==> src/rtl/mem_arbiter.sv <==
// Two-requester memory arbiter: data accesses take priority over instruction fetch.
// Optional access timeout is compiled in when ARB_TIMEOUT_EN is defined.
module mem_arbiter (
    input  logic        clk,
    input  logic        rst,
    input  logic        if_req,
    input  logic [31:0] if_addr,
    input  logic        d_req,
    input  logic        d_we,
    input  logic [31:0] d_addr,
    input  logic [31:0] d_wdata,
    output logic        if_ack,
    output logic        d_ack,
    output logic [31:0] rdata,
    output logic        mem_en,
    output logic        mem_we,
    output logic [31:0] mem_addr,
    output logic [31:0] mem_wdata,
    input  logic [31:0] mem_rdata,
    input  logic        mem_ready,
    output logic        busy,
    output logic        err
);

    typedef enum logic [1:0] {StIdle, StBusyI, StBusyD, StDone} state_e;

    state_e state_q;
    logic   in_busy;
    logic   tmo_hit;

    assign in_busy = (state_q == StBusyI) || (state_q == StBusyD);

`ifdef ARB_TIMEOUT_EN
    logic [3:0] tmo_cnt_q;

    // Counter is zero on every BUSY entry because it is held clear while idle.
    always_ff @(posedge clk) begin
        if (rst) begin
            tmo_cnt_q <= 4'd0;
        end else if (state_q == StIdle) begin
            tmo_cnt_q <= 4'd0;
        end else if (in_busy && !mem_ready) begin
            tmo_cnt_q <= tmo_cnt_q + 4'd1;
        end
    end

    assign tmo_hit = in_busy && (tmo_cnt_q == 4'd15) && !mem_ready;
`else
    assign tmo_hit = 1'b0;
`endif

    always_ff @(posedge clk) begin
        if (rst) begin
            state_q   <= StIdle;
            if_ack    <= 1'b0;
            d_ack     <= 1'b0;
            rdata     <= 32'd0;
            mem_en    <= 1'b0;
            mem_we    <= 1'b0;
            mem_addr  <= 32'd0;
            mem_wdata <= 32'd0;
            busy      <= 1'b0;
            err       <= 1'b0;
        end else begin
            if_ack <= 1'b0;
            d_ack  <= 1'b0;
            err    <= 1'b0;
            unique case (state_q)
                StIdle: begin
                    if (d_req) begin
                        state_q   <= StBusyD;
                        mem_en    <= 1'b1;
                        mem_we    <= d_we;
                        mem_addr  <= d_addr;
                        mem_wdata <= d_wdata;
                        busy      <= 1'b1;
                    end else if (if_req) begin
                        state_q   <= StBusyI;
                        mem_en    <= 1'b1;
                        mem_we    <= 1'b0;
                        mem_addr  <= if_addr;
                        mem_wdata <= 32'd0;
                        busy      <= 1'b1;
                    end
                end
                StBusyI, StBusyD: begin
                    // Address and write data stay latched; requester inputs are ignored here.
                    if (mem_ready || tmo_hit) begin
                        state_q <= StDone;
                        mem_en  <= 1'b0;
                        mem_we  <= 1'b0;
                        rdata   <= (mem_we || tmo_hit) ? 32'd0 : mem_rdata;
                        if_ack  <= (state_q == StBusyI);
                        d_ack   <= (state_q == StBusyD);
                        err     <= tmo_hit;
                    end
                end
                StDone: begin
                    state_q <= StIdle;
                    busy    <= 1'b0;
                end
                default: begin
                    state_q <= StIdle;
                    mem_en  <= 1'b0;
                    busy    <= 1'b0;
                end
            endcase
        end
    end

endmodule

==> config.mk <==
export PLATFORM = ihp-sg13g2
export DESIGN_NAME = mem_arbiter
export DESIGN_NICKNAME = d
export VERILOG_FILES = /design/src/rtl/mem_arbiter.sv
export SDC_FILE = /design/constraint.sdc
export NUM_CORES = 1
export LEC_CHECK = 0
export BUFFER_PORTS_ARGS = -buffer_cell sg13g2_buf_4
export CAP_MARGIN = 20
export CORE_MARGIN = 20
export CORE_UTILIZATION = 49
export CTS_CLUSTER_SIZE = 7
export DETAILED_ROUTE_END_ITERATION = 8
export GPL_TIMING_DRIVEN = 0
export PLACE_DENSITY = 0.92
export SETUP_SLACK_MARGIN = 0.3
export SKIP_CTS_REPAIR_TIMING = 1
export SLEW_MARGIN = 20
export SYNTH_ARGS = -nofsm -noshare
export SYNTH_HDL_FRONTEND = slang
export SYNTH_SLANG_ARGS = --single-unit
==> constraint.sdc <==
create_clock -name clk -period 1.17 [get_ports clk]
set_input_delay 0.234 -clock clk [delete_from_list [all_inputs] [get_ports clk]]
set_output_delay 0.234 -clock clk [all_outputs]
set_load 0.1 [all_outputs]
==> flow_summary_export.csv, run 1 <==
group,metric,value,unit
floorplan,dieWidth,177,um
sta,worst-ep-kind,"register data pin",
floorplan,dieHeight,177,um
cts,clockRootBuffer,"buf_4",
sta,worst_endpoint,"rdata[13]$_SDFFE_PP0P_/D",
cts,clockBufferDepth,2,
floorplan,initial_utilization,50.7,%
yosys,yosys_warnings,1,
cts,htree_levels,4,
floorplan,num_rows,35,
yosys,syn_avg_cell_area,17.8,um2
cts,cts_sinks,103,
status,firstError,"[ERROR DPL-0038] Utilization greater than 100%, impossible to legalize",
place,place_hpwl,22.6,mm
status,lastStage,"5_1_grt",
cts,cts_made_buffers,17,
place,gp_congestion,0.581,
yosys,ys_types,24,
yosys,seq_area_frac_synth,55.2,%
global_routing,grt_max_degree,17,
yosys,synth_cells,515,
yosys,synth-seq-cells,103,
status,status,"did not finish",
place,portBuffers,231,
floorplan,io_pins,236,
yosys,netlist_area,0.00914,mm2
-- synth_stat cells (all sizes together) --
cell type	n	area share (%)
and4	1	0.16
nor2	3	0.24
mux2	32	6.4
a21oi	98	9.7
buf	58	5.3
inv	4	0.24
nand2	2	0.16
xor2	1	0.16
nand2b	32	3.2
nor3	68	6.7
a22oi	1	0.12
nand3	36	3.6
or2	2	0.20
nor2b	2	0.20
tielo	1	0.079
nand3b	1	0.14
a21o	32	4.4
o21ai	36	3.6
tiehi	1	0.079
dfrbpq	103	55
nand4	1	0.12
-- through the flow --
stage	TNS (ps)	worst slack (ps)	cell area [um2]	instances	hold slack [ps]
detailed placement	-21000	-444	13900	902	281
CTS	-22320	-471	14300	928	61.1
floorplan	0	198	10100	617	322
global placement	0	18.8	13500	848	279
-- cell families after synthesis --
kind of cell | count (synthesis) | share of synthesized area [%]
compound gates | 167 | 17.9
xor+xnor | 1 | 0.159
buf+inv | 62 | 5.58
flops | 103 | 55.2
mux | 32 | 6.35
other cells | 2 | 0.159
simple gates | 148 | 14.7
==> run 2, diff against run 1 <==
--- a/config.mk
+++ b/config.mk
@@ -8,12 +8,10 @@
 export BUFFER_PORTS_ARGS = -buffer_cell sg13g2_buf_4
 export CAP_MARGIN = 20
 export CORE_MARGIN = 20
-export CORE_UTILIZATION = 49
-export CTS_CLUSTER_SIZE = 7
+export CORE_UTILIZATION = 40
 export DETAILED_ROUTE_END_ITERATION = 8
 export GPL_TIMING_DRIVEN = 0
-export PLACE_DENSITY = 0.92
-export SETUP_SLACK_MARGIN = 0.3
+export PLACE_DENSITY_LB_ADDON = 0.15
 export SKIP_CTS_REPAIR_TIMING = 1
 export SLEW_MARGIN = 20
 export SYNTH_ARGS = -nofsm -noshare
==> flow_summary_export.csv, run 2 <==
group,metric,value,unit
status,status,"complete, but fails checks",
status,violations,"max-fanout violations",
sta,hold_viol,0,
route,drt-total-wl,26.9,mm
worst_setup_path,worst_ep_required_time,1350,ps
worst_setup_path,arrival,1320,ps
place,gp_congestion,0.582,
floorplan,dieHeight,191,um
global_routing,grt_pass1_vias,5348,
route,wl_per_cell,28.8,um
layout,diodes,0,
sta,fin_crit,1140,ps
floorplan,initial_utilization,41.1,%
cts,htree_levels,4,
yosys,synth-seq-cells,103,
layout,final_core_util,67.4,%
sta,fin_worst_skew,3.19,ps
layout,drive_gt1_share,33.0,%
yosys,synth_flop_cell,"dfrbpq_1",
floorplan,die_area,0.0366,mm2
yosys,synth_area_leaders,"dfrbpq_1 55%, a21oi_1 9.7%, nor3_1 6.7%, mux2_1 6.4%, a21o_1 4.4%",
layout,mostFrequentLayoutCell,"buf_4",
layout,fin_cells,935,
yosys,synth_cells,515,
place,portBuffers,231,
floorplan,dieWidth,191,um
sta,setup_ws,27.8,ps
sta,whs,116,ps
sta,setup_viol,0,
layout,syn2layout_area_growth,63.8,%
layout,layout.nets,1062,
cts,clkLatencyLatePin,300,ps
floorplan,core_area,0.0222,mm2
global_routing,grt_overflow,0,
yosys,ys_top_cells_by_count,"103 x dfrbpq_1, 98 x a21oi_1, 68 x nor3_1, 46 x buf_1",
sta,drv_fanout,1,
power,ir_worst_vdd,0.0154,V
sta,worst_pin_slew,232,ps
worst_setup_path,crit_type,"reg -> reg",
yosys,seq_area_frac_synth,55.2,%
global_routing,grt_pass1_wl,39.6,mm
route,drc,0,
worst_setup_path,startpoint_type,"flip-flop",
floorplan,num_rows,39,
place,dp.cells,901,
sta,post-route-period-util,97.6,%
route,avgViaCountPerCell,5.38,
floorplan,taps,0,
yosys,yosys_warnings,1,
cts,clockBufferDepth,2,
route,ant_nets,0,
cts,cts_tree,"built",
sta,setup_tns,0,ps
cts,cts_made_buffers,17,
power,p_per_area,740,mW/mm2
cts,path_clk_slew,30,ps
cts,clockRootBuffer,"buf_8",
power,leakagePower,579,nW
global_routing,antenna_found_initial,0,
floorplan,io_pins,236,
route,num_vias,5030,
worst_setup_path,crit_fanout,8,
yosys,synth.most_common_cell,"dfrbpq_1",
worst_setup_path,cp-end-kind,"flip-flop",
global_routing,grtUsageTotal,9.77,%
yosys,synth_top_area_cell,"dfrbpq_1",
place,place_hpwl,22.3,mm
route,dr.pass1.iters,4,
sta,slew_violations,0,
route,drt_iter0_markers,281,
yosys,netlist_area,0.00914,mm2
sta,timing.fmax,0.876,GHz
yosys,synth_top_cell_area_share,55.2,%
job,drv_cap,0,
sta,max_slew_margin,90.8,%
yosys,ys_types,24,
layout,reg_top3,"mem_addr: 32 flops, mem_wdata: 32 flops, rdata: 32 flops",
layout,final_cell_mix,"238 x buf_4, 103 x tiehi, 102 x dfrbpq_1",
yosys,syn_avg_cell_area,17.8,um2
global_routing,grt_max_degree,17,
place,dp_slack,-502,ps
cts,cts_sinks,103,
worst_hold_path,hold_path.class,"in -> reg",
[run 2: worst max-delay path, stage by stage (launching register included)]
cell and delay [ps]:
dfrbpq_1 170, buf_4 90, buf_8 80, xor2_1 150
and4_1 190, buf_8 100, buf_8 70, buf_8 70
a21o_1 100
[run 2: layer usage]
layer   wire [um]  part of all wire, %  track usage (%)  vias up
Metal3      11500                   43             14.9       65
Metal2      15100                   56             25.4     2311
Metal1          -                    -                -     2652
Metal5          1               0.0037                0        -
Metal4        371                  1.4                0        2
[run 2: report_power, final]
group	internal [mW]	switching, mW
Sequential	5.15	0.107
Combinational	1.03	1.70
Clock	2.07	1.04
Total	8.24	2.85
[run 2: area by class of cell]
| type | instances | area [um2] |
|---|---|---|
| fill | 1106 | 7240 |
| sequential | 103 | 5050 |
| timing repair buffer | 292 | 4110 |
| multi-input combinational | 348 | 3650 |
| tie | 104 | 755 |
| clock buffer | 17 | 749 |
| buffer | 58 | 597 |
| clock inverter | 9 | 49.0 |
| inverter | 4 | 21.8 |
[run 2: stage by stage]
stage / power (mW) / area, um2
3_3_place_gp: 7.64 / 13200
5_1_grt: 11.4 / 15000
3_5_place_dp: 7.76 / 13600
6_report: 11.1 / 15000
4_1_cts: 10.9 / 14400
2_1_floorplan: 6.86 / 9880
[run 2: final timing paths]
kind	from	end	slack (ps)	cells past startpoint
max	state_q[1]	rdata[5]	30	8
min	d_wdata[0]	mem_wdata[0]	120	3
min reg2reg	mem_addr[4]	mem_addr[4]	290	2
max reg2reg	state_q[1]	rdata[5]	30	8
[run 2: cell families (layout without fill, tap and decap cells)]
family	after synthesis	count (layout)	synth area share, %
compound gates	167	167	17.9
xor+xnor	1	1	0.159
mux	32	32	6.35
other cells	2	104	0.159
buf+inv	62	380	5.58
simple gates	148	148	14.7
flops	103	103	55.2
Power figures use the tool's default switching activity.
==> run 3, diff against run 2 <==
--- a/config.mk
+++ b/config.mk
@@ -7,6 +7,7 @@
 export LEC_CHECK = 0
 export BUFFER_PORTS_ARGS = -buffer_cell sg13g2_buf_4
 export CAP_MARGIN = 20
+export CORE_ASPECT_RATIO = 2
 export CORE_MARGIN = 20
 export CORE_UTILIZATION = 40
 export DETAILED_ROUTE_END_ITERATION = 8
==> flow_summary_export.csv, run 3 (same netlist as run 2, synthesis figures left out) <==
group,metric,value,unit
sta,fin_worst_skew,4.80,ps
place,place_hpwl,23.0,mm
sta,drv_fanout,1,
floorplan,initial_utilization,41.3,%
floorplan,num_rows,55,
sta,worst_pin_slew,218,ps
global_routing,antenna_found_initial,0,
worst_setup_path,cp_slowest_cell,"dfrbpq_2",
layout,final_core_util,67.0,%
global_routing,grtUsageTotal,9.96,%
route,avgViaCountPerCell,5.40,
worst_hold_path,hold_path.class,"in -> reg",
worst_setup_path,critPathBufInv,5,
floorplan,dieHeight,254,um
cts,cts_made_buffers,17,
route,wl_per_cell,29.1,um
status,violations,"max-fanout violations",
layout,final_cell_mix,"233 x buf_4, 103 x tiehi, 101 x dfrbpq_1",
status,status,"complete, but fails checks",
sta,hold_viol,0,
global_routing,grt_pass1_wl,40.4,mm
worst_setup_path,startpoint_type,"flip-flop",
floorplan,die_area,0.0373,mm2
cts,htree_levels,4,
worst_setup_path,crit_fanout,8,
worst_setup_path,cp-end-kind,"flip-flop",
place,portBuffers,231,
floorplan,taps,0,
route,ant_nets,0,
worst_setup_path,max_stage_delay,200,ps
layout,mostFrequentLayoutCell,"buf_4",
layout,layout.nets,1059,
worst_setup_path,crit_chain,"buf_8, xor2_1, buf_2, and4_1, buf_8, buf_8, buf_8, a21o_1",
cts,path_clk_slew,30,ps
cts,clockBufferDepth,2,
sta,setup_ws,57.2,ps
route,drc,0,
worst_setup_path,worst_ep_required_time,1350,ps
worst_setup_path,crit_family,"buffers and inverters",
worst_setup_path,arrival,1290,ps
worst_setup_path,crit_type,"reg -> reg",
place,dp_slack,-417,ps
route,drt_iter0_markers,281,
route,dr.pass1.iters,4,
cts,clkLatencyLatePin,300,ps
global_routing,grt_max_degree,17,
job,drv_cap,0,
global_routing,grt_pass1_vias,5332,
layout,reg_top3,"mem_addr: 32 flops, mem_wdata: 32 flops, rdata: 32 flops",
sta,slew_violations,0,
sta,timing.fmax,0.899,GHz
route,num_vias,5036,
sta,post-route-period-util,95.1,%
floorplan,io_pins,236,
power,leakagePower,578,nW
worst_setup_path,r2r_setup_slack,60,ps
layout,drive_gt1_share,32.5,%
global_routing,grt_overflow,0,
layout,diodes,0,
worst_setup_path,cp_common_cell,"buf_8",
sta,fin_crit,1110,ps
worst_hold_path,min_path_cells,3,
floorplan,core_area,0.0222,mm2
cts,cts_tree,"built",
floorplan,dieWidth,147,um
place,gp_congestion,0.588,
route,drt-total-wl,27.1,mm
power,p_per_area,745,mW/mm2
power,ir_worst_vdd,0.00831,V
sta,max_slew_margin,91.3,%
layout,syn2layout_area_growth,62.4,%
sta,setup_viol,0,
worst_setup_path,worstRegToRegCells,8,
cts,cts_sinks,103,
power,fin_total_pwr,11.1,mW
worst_setup_path,crit_cells,8,
cts,clockRootBuffer,"buf_8",
-- run 3: cell types whose count changed in the layout (fill, tap and decap cells not counted), moves of 2 or more --
cell	delta
a21oi_1	+2
a21oi_2	-2
buf_8	-4
buf_2	+5
nor3_2	-2
buf_4	-5
nor3_1	+2
-- run 3: final timing paths --
| path | from | endpoint |
|---|---|---|
| setup / recovery | state_q[1] | rdata[23] |
| hold / removal | d_wdata[16] | mem_wdata[16] |
| setup reg to reg | state_q[1] | rdata[23] |
| hold reg to reg | mem_addr[2] | mem_addr[2] |
-- run 3: power breakdown --
part	internal [mW]	switching, mW
clock	2.07	1.07
combinational	0.975	1.69
sequential	5.15	0.107
-- run 3: tightest hold or removal path: cells and delay by family --
kind	cells	cell delay, ps
buf+inv	1	60
simple gates	1	40
compound gates	1	50
-- run 3: cell type report --
cell class | instances | area (um2)
flip-flops and latches | 103 | 5050
tie cells | 104 | 755
fillers | 1127 | 7310
plain buffers | 56 | 519
clock buffers | 17 | 749
inverters | 4 | 21.8
repair buffers | 291 | 4070
clock inverters | 9 | 49.0
multi-input cells | 348 | 3630
-- run 3: metal layers --
metal,up-vias,global-route usage (%),wire length [um]
Metal5,-,0,0
Metal4,0,0.220,776
Metal3,120,14.5,11600
Metal2,2271,26.5,14800
Metal1,2645,-,-
-- run 3: per-stage QoR --
| stage | TNS, ps | instances | instance area [um2] | hold slack (ps) |
|---|---|---|---|---|
| 2_1_floorplan | 0 | 617 | 9880 | 334 |
| 3_3_place_gp | -7590 | 848 | 13200 | 284 |
| 3_5_place_dp | -26710 | 899 | 13600 | 286 |
| 4_1_cts | -25360 | 925 | 14400 | 99.9 |
| 5_1_grt | -131 | 932 | 14800 | 88.3 |
| 6_report | 0 | 932 | 14800 | 117 |
